### src/rtl/bids22_pkg.sv
// Shared types and widths for the bids22 auction bidder side.
// Holds the auction error codes, the agent state encoding and the bid/balance widths.
package bids22_pkg;

  localparam int BIDS22_BID_W = 16;
  localparam int BIDS22_BAL_W = 32;

  typedef enum logic [1:0] {
    ERR_NONE     = 2'b00,
    ERR_FUNDS    = 2'b01,
    ERR_LOW      = 2'b10,
    ERR_INACTIVE = 2'b11
  } bids22_err_e;

  typedef enum logic [2:0] {
    ST_IDLE,
    ST_EVAL,
    ST_BID,
    ST_WAIT,
    ST_LEAD,
    ST_STOP
  } bids22_agent_state_e;

endpackage

### src/rtl/bids22_bid_calc.sv
// Next bid amount: min(maxBid + max(step,1), limit), summed at 33 bits; purely combinational.
// give_up flags a limit already reached or an amount the balance cannot cover.
module bids22_bid_calc
  import bids22_pkg::*;
(
  input  logic [BIDS22_BAL_W-1:0] maxBid,
  input  logic [BIDS22_BID_W-1:0] bid_step,
  input  logic [BIDS22_BID_W-1:0] bid_limit,
  input  logic [BIDS22_BAL_W-1:0] balance,
  output logic [BIDS22_BID_W-1:0] amt,
  output logic                    give_up
);

  logic [BIDS22_BID_W-1:0] step_eff;
  logic [BIDS22_BAL_W:0]   sum;

  always_comb begin
    step_eff = (bid_step == '0) ? 16'd1 : bid_step;
    sum      = {1'b0, maxBid} + 33'(step_eff);
    amt      = (sum > 33'(bid_limit)) ? bid_limit : sum[BIDS22_BID_W-1:0];
    give_up  = (maxBid >= 32'(bid_limit)) || (32'(amt) > balance);
  end

endmodule

### src/rtl/bids22_bidder_agent.sv
// Autonomous bidder for one bids22 port; bid pulses two edges after agent_en is seen, outputs registered.
// No backpressure: waits TIMEOUT edges for ack/err; BIDS22_AGENT_STATS_EN adds bid_count/win_count.
module bids22_bidder_agent
  import bids22_pkg::*;
#(
  parameter int TIMEOUT = 8
) (
  input  logic                    clk,
  input  logic                    reset_n,
  input  logic                    agent_en,
  input  logic [BIDS22_BID_W-1:0] bid_limit,
  input  logic [BIDS22_BID_W-1:0] bid_step,
  input  logic                    retract_req,
  input  logic                    ack,
  input  logic [1:0]              err,
  input  logic                    win,
  input  logic                    roundOver,
  input  logic [BIDS22_BAL_W-1:0] maxBid,
  input  logic [BIDS22_BAL_W-1:0] balance,
  output logic                    bid,
  output logic [BIDS22_BID_W-1:0] bidAmt,
  output logic                    retract,
  output logic                    leading,
  output logic                    won,
  output logic                    busy,
  output logic                    timeout_err
`ifdef BIDS22_AGENT_STATS_EN
  ,
  output logic [BIDS22_BID_W-1:0] bid_count,
  output logic [BIDS22_BID_W-1:0] win_count
`endif
);

  localparam logic [15:0] TO_LAST = 16'(TIMEOUT - 1);

  bids22_agent_state_e     state, state_d;
  bids22_err_e             err_code;
  logic [BIDS22_BID_W-1:0] amt, amt_q, lead_amt;
  logic [15:0]             timer;
  logic                    give_up;
  logic                    latch_amt, set_lead, inc_timer, retract_c, timeout_c, cap_won;

  assign err_code = bids22_err_e'(err);

  bids22_bid_calc u_calc (
    .maxBid    (maxBid),
    .bid_step  (bid_step),
    .bid_limit (bid_limit),
    .balance   (balance),
    .amt       (amt),
    .give_up   (give_up)
  );

  always_ff @(posedge clk or negedge reset_n) begin
    if (!reset_n) state <= ST_IDLE;
    else          state <= state_d;
  end

  // End of round outranks the enable; both discard whatever the state was doing.
  always_comb begin
    state_d   = state;
    latch_amt = 1'b0;
    set_lead  = 1'b0;
    inc_timer = 1'b0;
    retract_c = 1'b0;
    timeout_c = 1'b0;
    cap_won   = 1'b0;
    if (roundOver && state != ST_IDLE) begin
      cap_won = 1'b1;
      state_d = ST_IDLE;
    end else if (!agent_en) begin
      state_d = ST_IDLE;
    end else begin
      case (state)
        ST_IDLE: state_d = ST_EVAL;
        ST_EVAL: begin
          if (give_up) state_d = ST_STOP;
          else begin
            latch_amt = 1'b1;
            state_d   = ST_BID;
          end
        end
        ST_BID:  state_d = ST_WAIT;
        ST_WAIT: begin
          if (err_code == ERR_FUNDS || err_code == ERR_INACTIVE) state_d = ST_STOP;
          else if (err_code == ERR_LOW) state_d = ST_EVAL;
          else if (ack) begin
            set_lead = 1'b1;
            state_d  = ST_LEAD;
          end else if (timer == TO_LAST) begin
            timeout_c = 1'b1;
            state_d   = ST_EVAL;
          end else inc_timer = 1'b1;
        end
        ST_LEAD: begin
          if (maxBid > 32'(lead_amt)) state_d = ST_EVAL;
          else if (retract_req) begin
            retract_c = 1'b1;
            state_d   = ST_STOP;
          end
        end
        ST_STOP: state_d = ST_STOP;
        default: state_d = ST_IDLE;
      endcase
    end
  end

  always_ff @(posedge clk or negedge reset_n) begin
    if (!reset_n) begin
      amt_q       <= '0;
      lead_amt    <= '0;
      timer       <= '0;
      bid         <= 1'b0;
      bidAmt      <= '0;
      retract     <= 1'b0;
      leading     <= 1'b0;
      won         <= 1'b0;
      busy        <= 1'b0;
      timeout_err <= 1'b0;
    end else begin
      if (latch_amt) amt_q <= amt;
      if (set_lead)  lead_amt <= amt_q;
      if (state == ST_BID) timer <= '0;
      else if (inc_timer)  timer <= timer + 16'd1;
      bid         <= latch_amt;
      bidAmt      <= latch_amt ? amt : '0;
      retract     <= retract_c;
      leading     <= (state_d == ST_LEAD);
      busy        <= (state_d != ST_IDLE);
      timeout_err <= timeout_c;
      if (cap_won) won <= win;
      else if (state_d == ST_EVAL && state != ST_EVAL) won <= 1'b0;
    end
  end

`ifdef BIDS22_AGENT_STATS_EN
  always_ff @(posedge clk or negedge reset_n) begin
    if (!reset_n) begin
      bid_count <= '0;
      win_count <= '0;
    end else begin
      if (set_lead && bid_count != 16'hFFFF) bid_count <= bid_count + 16'd1;
      if (roundOver && win && win_count != 16'hFFFF) win_count <= win_count + 16'd1;
    end
  end
`endif

endmodule
### config.mk
export PLATFORM = asap7
export DESIGN_NAME = bids22_bidder_agent
export DESIGN_NICKNAME = d
export VERILOG_FILES = /design/src/rtl/bids22_pkg.sv /design/src/rtl/bids22_bid_calc.sv /design/src/rtl/bids22_bidder_agent.sv
export SDC_FILE = /design/constraint.sdc
export NUM_CORES = 1
export LEC_CHECK = 0
export BUFFER_PORTS_ARGS = -buffer_cell BUFx2_ASAP7_75t_R
export CORE_ASPECT_RATIO = 0.9
export CORE_MARGIN = 0.5
export CORE_UTILIZATION = 45
export CORNER = WC
export CTS_BUF_LIST = BUFx8_ASAP7_75t_R
export DETAILED_ROUTE_END_ITERATION = 10
export PLACE_DENSITY = 0.68
export SLEW_MARGIN = 20
export SYNTH_ARGS = -nofsm -noshare
export SYNTH_HDL_FRONTEND = slang
export SYNTH_SLANG_ARGS = --single-unit
### constraint.sdc
# times in ps, capacitances in fF
create_clock -name clk -period 1410 [get_ports clk]
set_input_delay 211.5 -clock clk [delete_from_list [all_inputs] [get_ports clk]]
set_output_delay 211.5 -clock clk [all_outputs]
set_load 5 [all_outputs]
==> flow_summary_export.csv, run 1 <==
group,metric,value,unit
worst_setup_path,reg2reg_from,"state[1]",
pwr,combPwrFrac,43.8,%
finish,num_antenna_cells,0,
synth,yosys-top-cells-count,"INVx1, DFFASRHQNx1, AND2x2",
place,port_buffers,126,
clocking,insertion_delay,76,ps
timing,finalHoldViolCount,0,
synth,synth_most_common_cell,"INVx1",
clocking,cts_tree,"done",
pwr,p_seq_share,26.0,%
synth,synth_top_area_share,27.2,%
pwr,p_per_area,1040,nW/um2
clocking,cts_sinks,73,
drt,drtAntennaViolNets,0,
global_routing,grt_max_degree,52,
synth,ys_ff_latch,73,
global_routing,grt_pass1_wl,3510,um
timing,setup_viol,0,
worst_setup_path,worstPathRequired,1453,ps
floorplanning,core_area,221,um2
place,placed_cell_area,122,um2
timing,finalSetupTns,0,ps
worst_hold_path,hold_path_depth,1,
synth,synth_area_per_cell,0.129,um2
global_routing,grt_usage,10.6,%
clocking,path_clk_slew,21,ps
timing,fmax,0.726,GHz
floorplanning,die_h,15.3,um
floorplanning,die_area,257,um2
finish,final_nets,1177,
job,cap_violations,0,
clocking,cts_root_buf,"BUFx8",
worst_setup_path,regToRegSetupSlack,548,ps
pwr,pwr-share-clk,30.1,%
worst_setup_path,crit_path_start,"bid_step[8]",
synth,syn_area,102,um2
synth,ys_warn_count,1,
place,place_hpwl,1900,um
drt,drc_errors,0,
worst_setup_path,critPathKind,"in2reg",
drt,wl_m3,1110,um
drt,viasPerCell,7.09,
clocking,cts_buffers,9,
synth,synth-async-reset-ratio,100,%
pwr,leakage,1380,nW
finish,syn_to_final_growth,23.2,%
global_routing,grt_pass1_vias,7615,
drt,dr.pass1.iters,4,
timing,fin_crit_sh,97.6,%
global_routing,overflow,0,
drt,drt-initial-drc-count,167,
synth,yosysTopAreaCell,"DFFASRHQNx1",
pwr,total_power,131,uW
worst_setup_path,r2r_end,"timer[14]",
worst_setup_path,crit_path_end,"bidAmt[6]",
clocking,clockBufferDepth,2,
pwr,intPower,85.2,uW
finish,layout-drive-gt1-share,46.0,%
status,outcome,"finished clean",
synth,yosys-top-cells-area,"DFFASRHQNx1, XOR2x2, AND2x2",
floorplanning,fp-row-count,52,
worst_setup_path,critPathCaptureType,"flip-flop",
pwr,ir_drop,0.661,mV
drt,wl_m4,220,um
pwr,sw_frac_of_total,33.6,%
finish,postLayoutCellArea,125,um2
timing,worstMarginPinSlew,186,ps
synth,ys.flop_type,"DFFASRHQNx1",
timing,grt_setup_unrepaired,"false",
drt,m2_length,859,um
drt,wl,2240,um
worst_setup_path,critPathLaunchType,"input port",
floorplanning,ios,127,
worst_setup_path,reg2reg_depth,12,
floorplanning,fp.dieW,16.9,um
synth,seq_area_frac_synth,27.2,%
drt,vias,8364,
timing,fin_worst_skew,4.67,ps
timing,fin_crit,1377,ps
drt,wl_per_cell,1.90,um
timing,slew_headroom,41.9,%
synth,synth_cell_types,48,
pwr,power_switching,43.9,uW
worst_hold_path,hp-class,"reg2reg",
clocking,cts-htree-levels,3,
synth,netlist_instances,789,
worst_setup_path,arrival,1419,ps
floorplanning,start_util,46.0,%
worst_setup_path,crit_fanout,8,
place,place_congestion,0.589,
timing,drv_slew,0,
-- through the flow --
step / hold slack, ps / utilization [%] / setup WS [ps] / instances
floorplan: 78.0 / - / -0.0365 / 861
global placement: 81.0 / 55.2 / -38.4 / 1160
detailed placement: 81.8 / 55.2 / -52.6 / 1160
CTS: 81.8 / 56.2 / 27.4 / 1176
global route: 83.8 / 56.6 / 0.235 / 1180
finish: 81.5 / 56.6 / 33.4 / 1180
-- layout make-up --
class	count	area, um2
repair buffers	225	17.4
clock buffers	12	2.10
clock inverters	4	0.219
inverters	89	3.95
flip-flops and latches	73	27.7
well taps	104	3.03
multi-input cells	600	67.8
fillers	1283	96.0
tie cells	73	3.19
-- cells in the final DEF, fill, tap and decap left out, drive strengths merged --
cell	count
FA	1
DFFASRHQN	73
OR4	16
NOR2	34
AOI22	4
AO21	53
AND4	13
AO31	2
OA222	1
AND5	10
OAI21	24
BUF	237
INV	93
NOR3	3
AO221	7
XNOR2	25
OA211	20
AND3	50
OR3	41
OA31	2
AOI211	6
AOI221	3
XOR2	39
AND2	59
OR2	20
MAJ	34
AOI21	28
NAND3	7
AO22	8
OA22	8
NAND2	35
TIEHI	73
OA21	26
AO32	4
AO211	4
OAI22	3
OR5	10
-- power groups by stage --
| stage | clock network, mW | registers [mW] | logic [mW] |
|---|---|---|---|
| 2_1_floorplan | 0 | 0.0347 | 0.0405 |
| 3_3_place_gp | 0 | 0.0348 | 0.0564 |
| 3_5_place_dp | 0 | 0.0348 | 0.0566 |
| 4_1_cts | 0.0397 | 0.0340 | 0.0566 |
| 5_1_grt | 0.0413 | 0.0340 | 0.0600 |
| 6_report | 0.0393 | 0.0340 | 0.0572 |
-- worst min path at each step --
stage                      endpoint       from  slack [ps]
after global placement    amt_q[12]  amt_q[12]          81
after CTS                  amt_q[5]   amt_q[5]          82
after detailed placement   amt_q[5]   amt_q[5]          82
after floorplan            amt_q[4]   amt_q[4]          78
final                     amt_q[12]  amt_q[12]          81
after global routing      amt_q[12]  amt_q[12]          84
-- flip-flops by register name, summed over array words and instances, names as in the netlist --
signal	cells
amt_q	16
bidAmt	16
lead_amt	16
timer	16
state	3
bid	1
busy	1
leading	1
retract	1
timeout_err	1
won	1
-- metal layers --
layer  vias up  global-route usage [%]  part of all wire, %
M1        3286                       -                    -
M2        4486                    25.7                   38
M3         505                    21.6                   49
M4          87                    1.72                  9.8
M5           0                    2.34                  2.4
M6           0                       0                    0
M7           -                       0                    0
-- what timing repair did --
action,CTS,global route
hold buffers,0,0
endpoints found under the setup margin,0,28
setup buffers,0,1
hold endpoints to repair,0,0
gates resized for setup,0,9
-- kinds of logic after synthesis --
| kind of cell | Yosys count | synth area share [%] |
|---|---|---|
| compound gates | 203 | 23.7 |
| xor+xnor | 64 | 10.1 |
| fa+ha+maj | 35 | 4.58 |
| buf+inv | 115 | 6.27 |
| flops | 73 | 27.2 |
| other cells | 1 | 0.0430 |
| simple gates | 298 | 28.1 |
-- critical path, stage by stage --
cell	delay, ps
BUFx2	25
OR4x1	57
OR5x1	71
OA21x2	51
INVx4	14
FAx1	23
INVx1	25
AO21x1	32
AO21x1	37
AND5x1	61
OR3x1	33
AO32x1	56
AND4x1	54
XOR2x2	42
OR4x1	57
OR3x2	75
OA211x2	57
AO21x1	38
OR5x1	73
OR4x1	67
OA31x2	39
OA31x2	48
OR5x1	100
BUFx6f	51
NOR2x2	16
Power figures use the tool's default switching activity.
==> run 2: changes to the inputs <==
GPL_ROUTABILITY_DRIVEN = 0   (was default)
REMOVE_ABC_BUFFERS = 1   (was default)
==> flow_summary_export.csv, run 2 (same netlist as run 1, synthesis figures left out) <==
group,metric,value,unit
finish,layout-drive-gt1-share,46.6,%
timing,setup_ws,16.1,ps
timing,grt_setup_unrepaired,"true",
worst_setup_path,arrival,1438,ps
timing,finalSetupTns,0,ps
drt,drt-initial-drc-count,174,
global_routing,overflow,0,
finish,layoutNonFillerInstCount,1178,
drt,wl_m3,1060,um
drt,wl_m4,246,um
drt,viasPerCell,7.25,
worst_setup_path,regToRegSetupSlack,551,ps
floorplanning,die_area,257,um2
worst_setup_path,critPathTopFamily,"compound AO/OA/AOI/OAI gates",
worst_setup_path,path_buf_inv,6,
clocking,cts_root_buf,"BUFx8",
pwr,combPwrFrac,45.6,%
finish,syn_to_final_growth,23.8,%
finish,final_nets,1176,
clocking,cts_buffers,9,
floorplanning,core_area,221,um2
place,port_buffers,126,
timing,fin_crit_sh,98.9,%
pwr,ir_drop,0.468,mV
worst_setup_path,critPathKind,"in2reg",
finish,layout_commonest_cell,"BUFx2",
drt,dr.pass1.iters,4,
place,place_ws,-92.3,ps
job,cap_violations,0,
worst_setup_path,worstPathRequired,1454,ps
finish,postLayoutCellArea,126,um2
clocking,insertion_delay,77,ps
drt,wl_per_cell,1.95,um
place,place_hpwl,1850,um
pwr,power_switching,46.2,uW
worst_setup_path,critPathCaptureType,"flip-flop",
timing,fmax,0.717,GHz
finish,num_antenna_cells,0,
timing,fin_crit,1394,ps
pwr,pwr-share-clk,28.5,%
global_routing,grt_pass1_vias,7548,
timing,setup_viol,0,
drt,drc_errors,0,
global_routing,grt_max_degree,43,
floorplanning,fp-row-count,52,
timing,fin_worst_skew,4.59,ps
timing,finalHoldViolCount,0,
floorplanning,start_util,46.0,%
finish,n_fill_cell,1283,
clocking,clockBufferDepth,2,
worst_setup_path,critical-path-max-stage-delay,103,ps
drt,vias,8541,
drt,wl,2300,um
worst_hold_path,hp-class,"reg2reg",
pwr,intPower,83.3,uW
pwr,p_per_area,1040,nW/um2
floorplanning,fp.dieW,16.9,um
clocking,cts_sinks,73,
drt,drtAntennaViolNets,0,
place,placed_cells,1148,
drt,m2_length,949,um
place,placed_cell_area,121,um2
clocking,cts-htree-levels,3,
worst_setup_path,crit_fanout,6,
clocking,path_clk_slew,23,ps
global_routing,grt_pass1_wl,3620,um
floorplanning,ios,127,
pwr,sw_frac_of_total,35.3,%
finish,mostFrequentLayoutCells,"BUFx2, INVx1, DFFASRHQNx1, TIEHIx1, AND2x2",
pwr,p_seq_share,25.9,%
timing,drv_slew,0,
clocking,cts_tree,"done",
status,outcome,"finished clean",
pwr,leakage,1390,nW
timing,slew_headroom,31.0,%
global_routing,grt_usage,10.9,%
timing,hold-worst-slack,82.8,ps
worst_setup_path,critPathLaunchType,"input port",
timing,worstMarginPinSlew,221,ps
floorplanning,die_h,15.3,um
worst_setup_path,crit_path_top_delay_cell,"OR5x1",
-- run 2: timing repair --
action / CTS / global route
pin swaps: 4 / 28
resized for setup: 5 / 25
setup buffers: 2 / 10
cloned: 2 / 1
hold buffers: 0 / 0
endpoints found under the setup margin: 18 / 31
-- run 2: cell type report --
cell class	count	area [um2]	area share, %
multi-input cells	601	68.5	54.4
flip-flops and latches	73	27.7	22.0
repair buffers	223	17.5	13.9
inverters	89	3.97	3.15
tie cells	73	3.19	2.53
well taps	104	3.03	2.41
clock buffers	10	1.75	1.39
clock inverters	5	0.379	0.301
-- run 2: metrics by stage --
stage / util (%) / power (mW)
after CTS: 56.0 / 0.129
after detailed placement: 54.8 / 0.0914
final: 56.9 / 0.131
after floorplan: - / 0.0732
after global routing: 56.9 / 0.136
after global placement: 54.8 / 0.0913
-- run 2: worst reg2reg max path: cells and delay by family, from the launching register on --
| kind | cells | stage delay [ps] |
|---|---|---|
| compound gates | 1 | 52 |
| xor+xnor | 1 | 59 |
| buf+inv | 1 | 58 |
| flops | 1 | 113 |
| simple gates | 9 | 547 |
-- run 2: metal layers --
metal / up-vias / track usage (%) / part of all wire [%]
M7: - / 0 / 0
M6: 0 / 0 / 0
M5: 0 / 1.62 / 1.9
M4: 74 / 2.40 / 11
M3: 545 / 20.7 / 46
M2: 4638 / 28.7 / 41
M1: 3284 / - / -
-- run 2: worst paths after layout --
path,startpoint,to,cells past startpoint
worst max-delay path,bid_step[15],bidAmt[5],27
worst min-delay path,amt_q[13],amt_q[13],1
worst max register to register,state[1],timer[14],12
worst min register to register,amt_q[13],amt_q[13],1
max in group asynchronous,reset_n,amt_q[0],2
min in group asynchronous,reset_n,timer[1],1
-- run 2: power groups by stage --
stage | combinational, mW | sequential [mW] | clock, mW
floorplan | 0.0385 | 0.0347 | 0
global placement | 0.0565 | 0.0347 | 0
detailed placement | 0.0567 | 0.0347 | 0
CTS | 0.0577 | 0.0340 | 0.0377
global route | 0.0623 | 0.0340 | 0.0396
finish | 0.0597 | 0.0340 | 0.0373
==> run 3: changes to the inputs <==
MAX_ROUTING_LAYER = M5   (was default)
SETUP_SLACK_MARGIN = 20.0   (was default)
==> flow_summary_export.csv, run 3 (same netlist as run 1, synthesis figures left out) <==
group,metric,value,unit
status,outcome,"finished clean",
worst_setup_path,critPathLaunchType,"input port",
place,placed_cells,1149,
finish,fin_util,56.9,%
timing,hold-worst-slack,81.0,ps
timing,setup_viol,0,
finish,layout-drive-gt1-share,46.3,%
global_routing,grt_pass1_wl,3710,um
worst_setup_path,critPathKind,"in2reg",
clocking,cts_tree,"done",
place,place_ws,-92.2,ps
pwr,total_power,131,uW
worst_setup_path,critical-path-max-stage-delay,100,ps
finish,mostFrequentLayoutCells,"BUFx2, INVx1, DFFASRHQNx1, TIEHIx1, AND2x2",
drt,wl_m4,235,um
finish,layoutNonFillerInstCount,1180,
drt,vias,8482,
floorplanning,start_util,46.0,%
floorplanning,die_h,15.3,um
place,port_buffers,126,
place,place_hpwl,1860,um
worst_setup_path,critPathCaptureType,"flip-flop",
drt,drt-initial-drc-count,204,
worst_setup_path,crit_fanout,7,
drt,wl,2320,um
floorplanning,core_area,221,um2
worst_setup_path,worstPathRequired,1453,ps
timing,slew_headroom,33.0,%
floorplanning,die_area,257,um2
pwr,leakage,1390,nW
job,cap_violations,0,
finish,syn_to_final_growth,23.8,%
worst_hold_path,hp-class,"reg2reg",
worst_setup_path,reg2reg_from,"state[1]",
finish,layout_commonest_cell,"BUFx2",
finish,num_antenna_cells,0,
timing,finalHoldViolCount,0,
global_routing,grt_usage,14.4,%
timing,worstMarginPinSlew,214,ps
global_routing,overflow,0,
finish,final_nets,1177,
pwr,p_per_area,1040,nW/um2
drt,drc_errors,0,
floorplanning,fp.dieW,16.9,um
worst_setup_path,arrival,1423,ps
clocking,cts_buffers,9,
drt,dr.pass1.iters,4,
drt,m2_length,945,um
global_routing,grt_max_degree,43,
drt,drtAntennaViolNets,0,
timing,fin_worst_skew,4.72,ps
drt,wl_m3,1080,um
drt,viasPerCell,7.19,
clocking,clockBufferDepth,2,
worst_setup_path,crit_path_start,"bid_step[8]",
global_routing,grt_pass1_vias,7692,
drt,wl_per_cell,1.96,um
timing,drv_slew,0,
clocking,cts-htree-levels,3,
worst_setup_path,crit_path_top_delay_cell,"OR5x1",
timing,fin_crit,1380,ps
clocking,cts_root_buf,"BUFx8",
clocking,insertion_delay,76,ps
worst_hold_path,hold_path_startpoint,"amt_q[11]",
clocking,cts_sinks,73,
floorplanning,ios,127,
timing,grt_setup_unrepaired,"true",
timing,fin_crit_sh,97.9,%
timing,fmax,0.725,GHz
pwr,ir_drop,0.560,mV
floorplanning,fp-row-count,52,
timing,setup_ws,30.3,ps
clocking,path_clk_slew,24,ps
[run 3: timing repair]
| item | CTS | global route |
|---|---|---|
| endpoints found under the setup margin | 33 | 33 |
| hold buffers | 0 | 0 |
| cloned | 2 | 1 |
| gates resized for setup | 7 | 24 |
| setup buffers | 9 | 3 |
| pin swaps | 11 | 18 |
[run 3: stage by stage]
stage	area, um2	TNS (ps)
floorplan	102	-3783
global placement	121	-2503
detailed placement	121	-2974
CTS	125	0
global route	126	0
finish	126	0
[run 3: critical path, delay by kind of cell]
kind / cells / cell delay, ps
xor gates and xnor gates: 1 / 42
and+or+nand+nor: 11 / 651
adders and majority gates: 1 / 22
buffers and inverters: 5 / 146
AOI/OAI and AO/OA: 8 / 340
[run 3: report_power, final]
group | internal [mW] | switching (mW) | leakage, nW
combinational | 0.0300 | 0.0285 | 1180
sequential | 0.0334 | 0.000386 | 173
clock | 0.0199 | 0.0174 | 38.7
total | 0.0833 | 0.0463 | 1390
[run 3: path summary, 6_finish.rpt]
path                              to  slack (ps)  depth (start not counted)
max                        bidAmt[5]          30                         26
min                        amt_q[11]          81                          1
max reg2reg                timer[14]         552                         12
min reg2reg                amt_q[11]          81                          1
max in group asynchronous  bidAmt[5]        1046                          2
min in group asynchronous   timer[0]         168                          1
[run 3: cell type report]
class	count	area [um2]
well taps	104	3.03
repair buffers	224	17.6
clock inverters	6	0.408
flip-flops and latches	73	27.7
inverters	89	3.97
multi-input cells	601	68.3
clock buffers	10	1.75
fillers	1292	95.4
tie cells	73	3.19
[run 3: metal layers]
layer | part of all wire, % | GRT usage, %
M2 | 41 | 28.8
M3 | 47 | 21.2
M4 | 10 | 2.24
M5 | 2.3 | 1.91
M6 | 0 | -
M7 | 0 | -
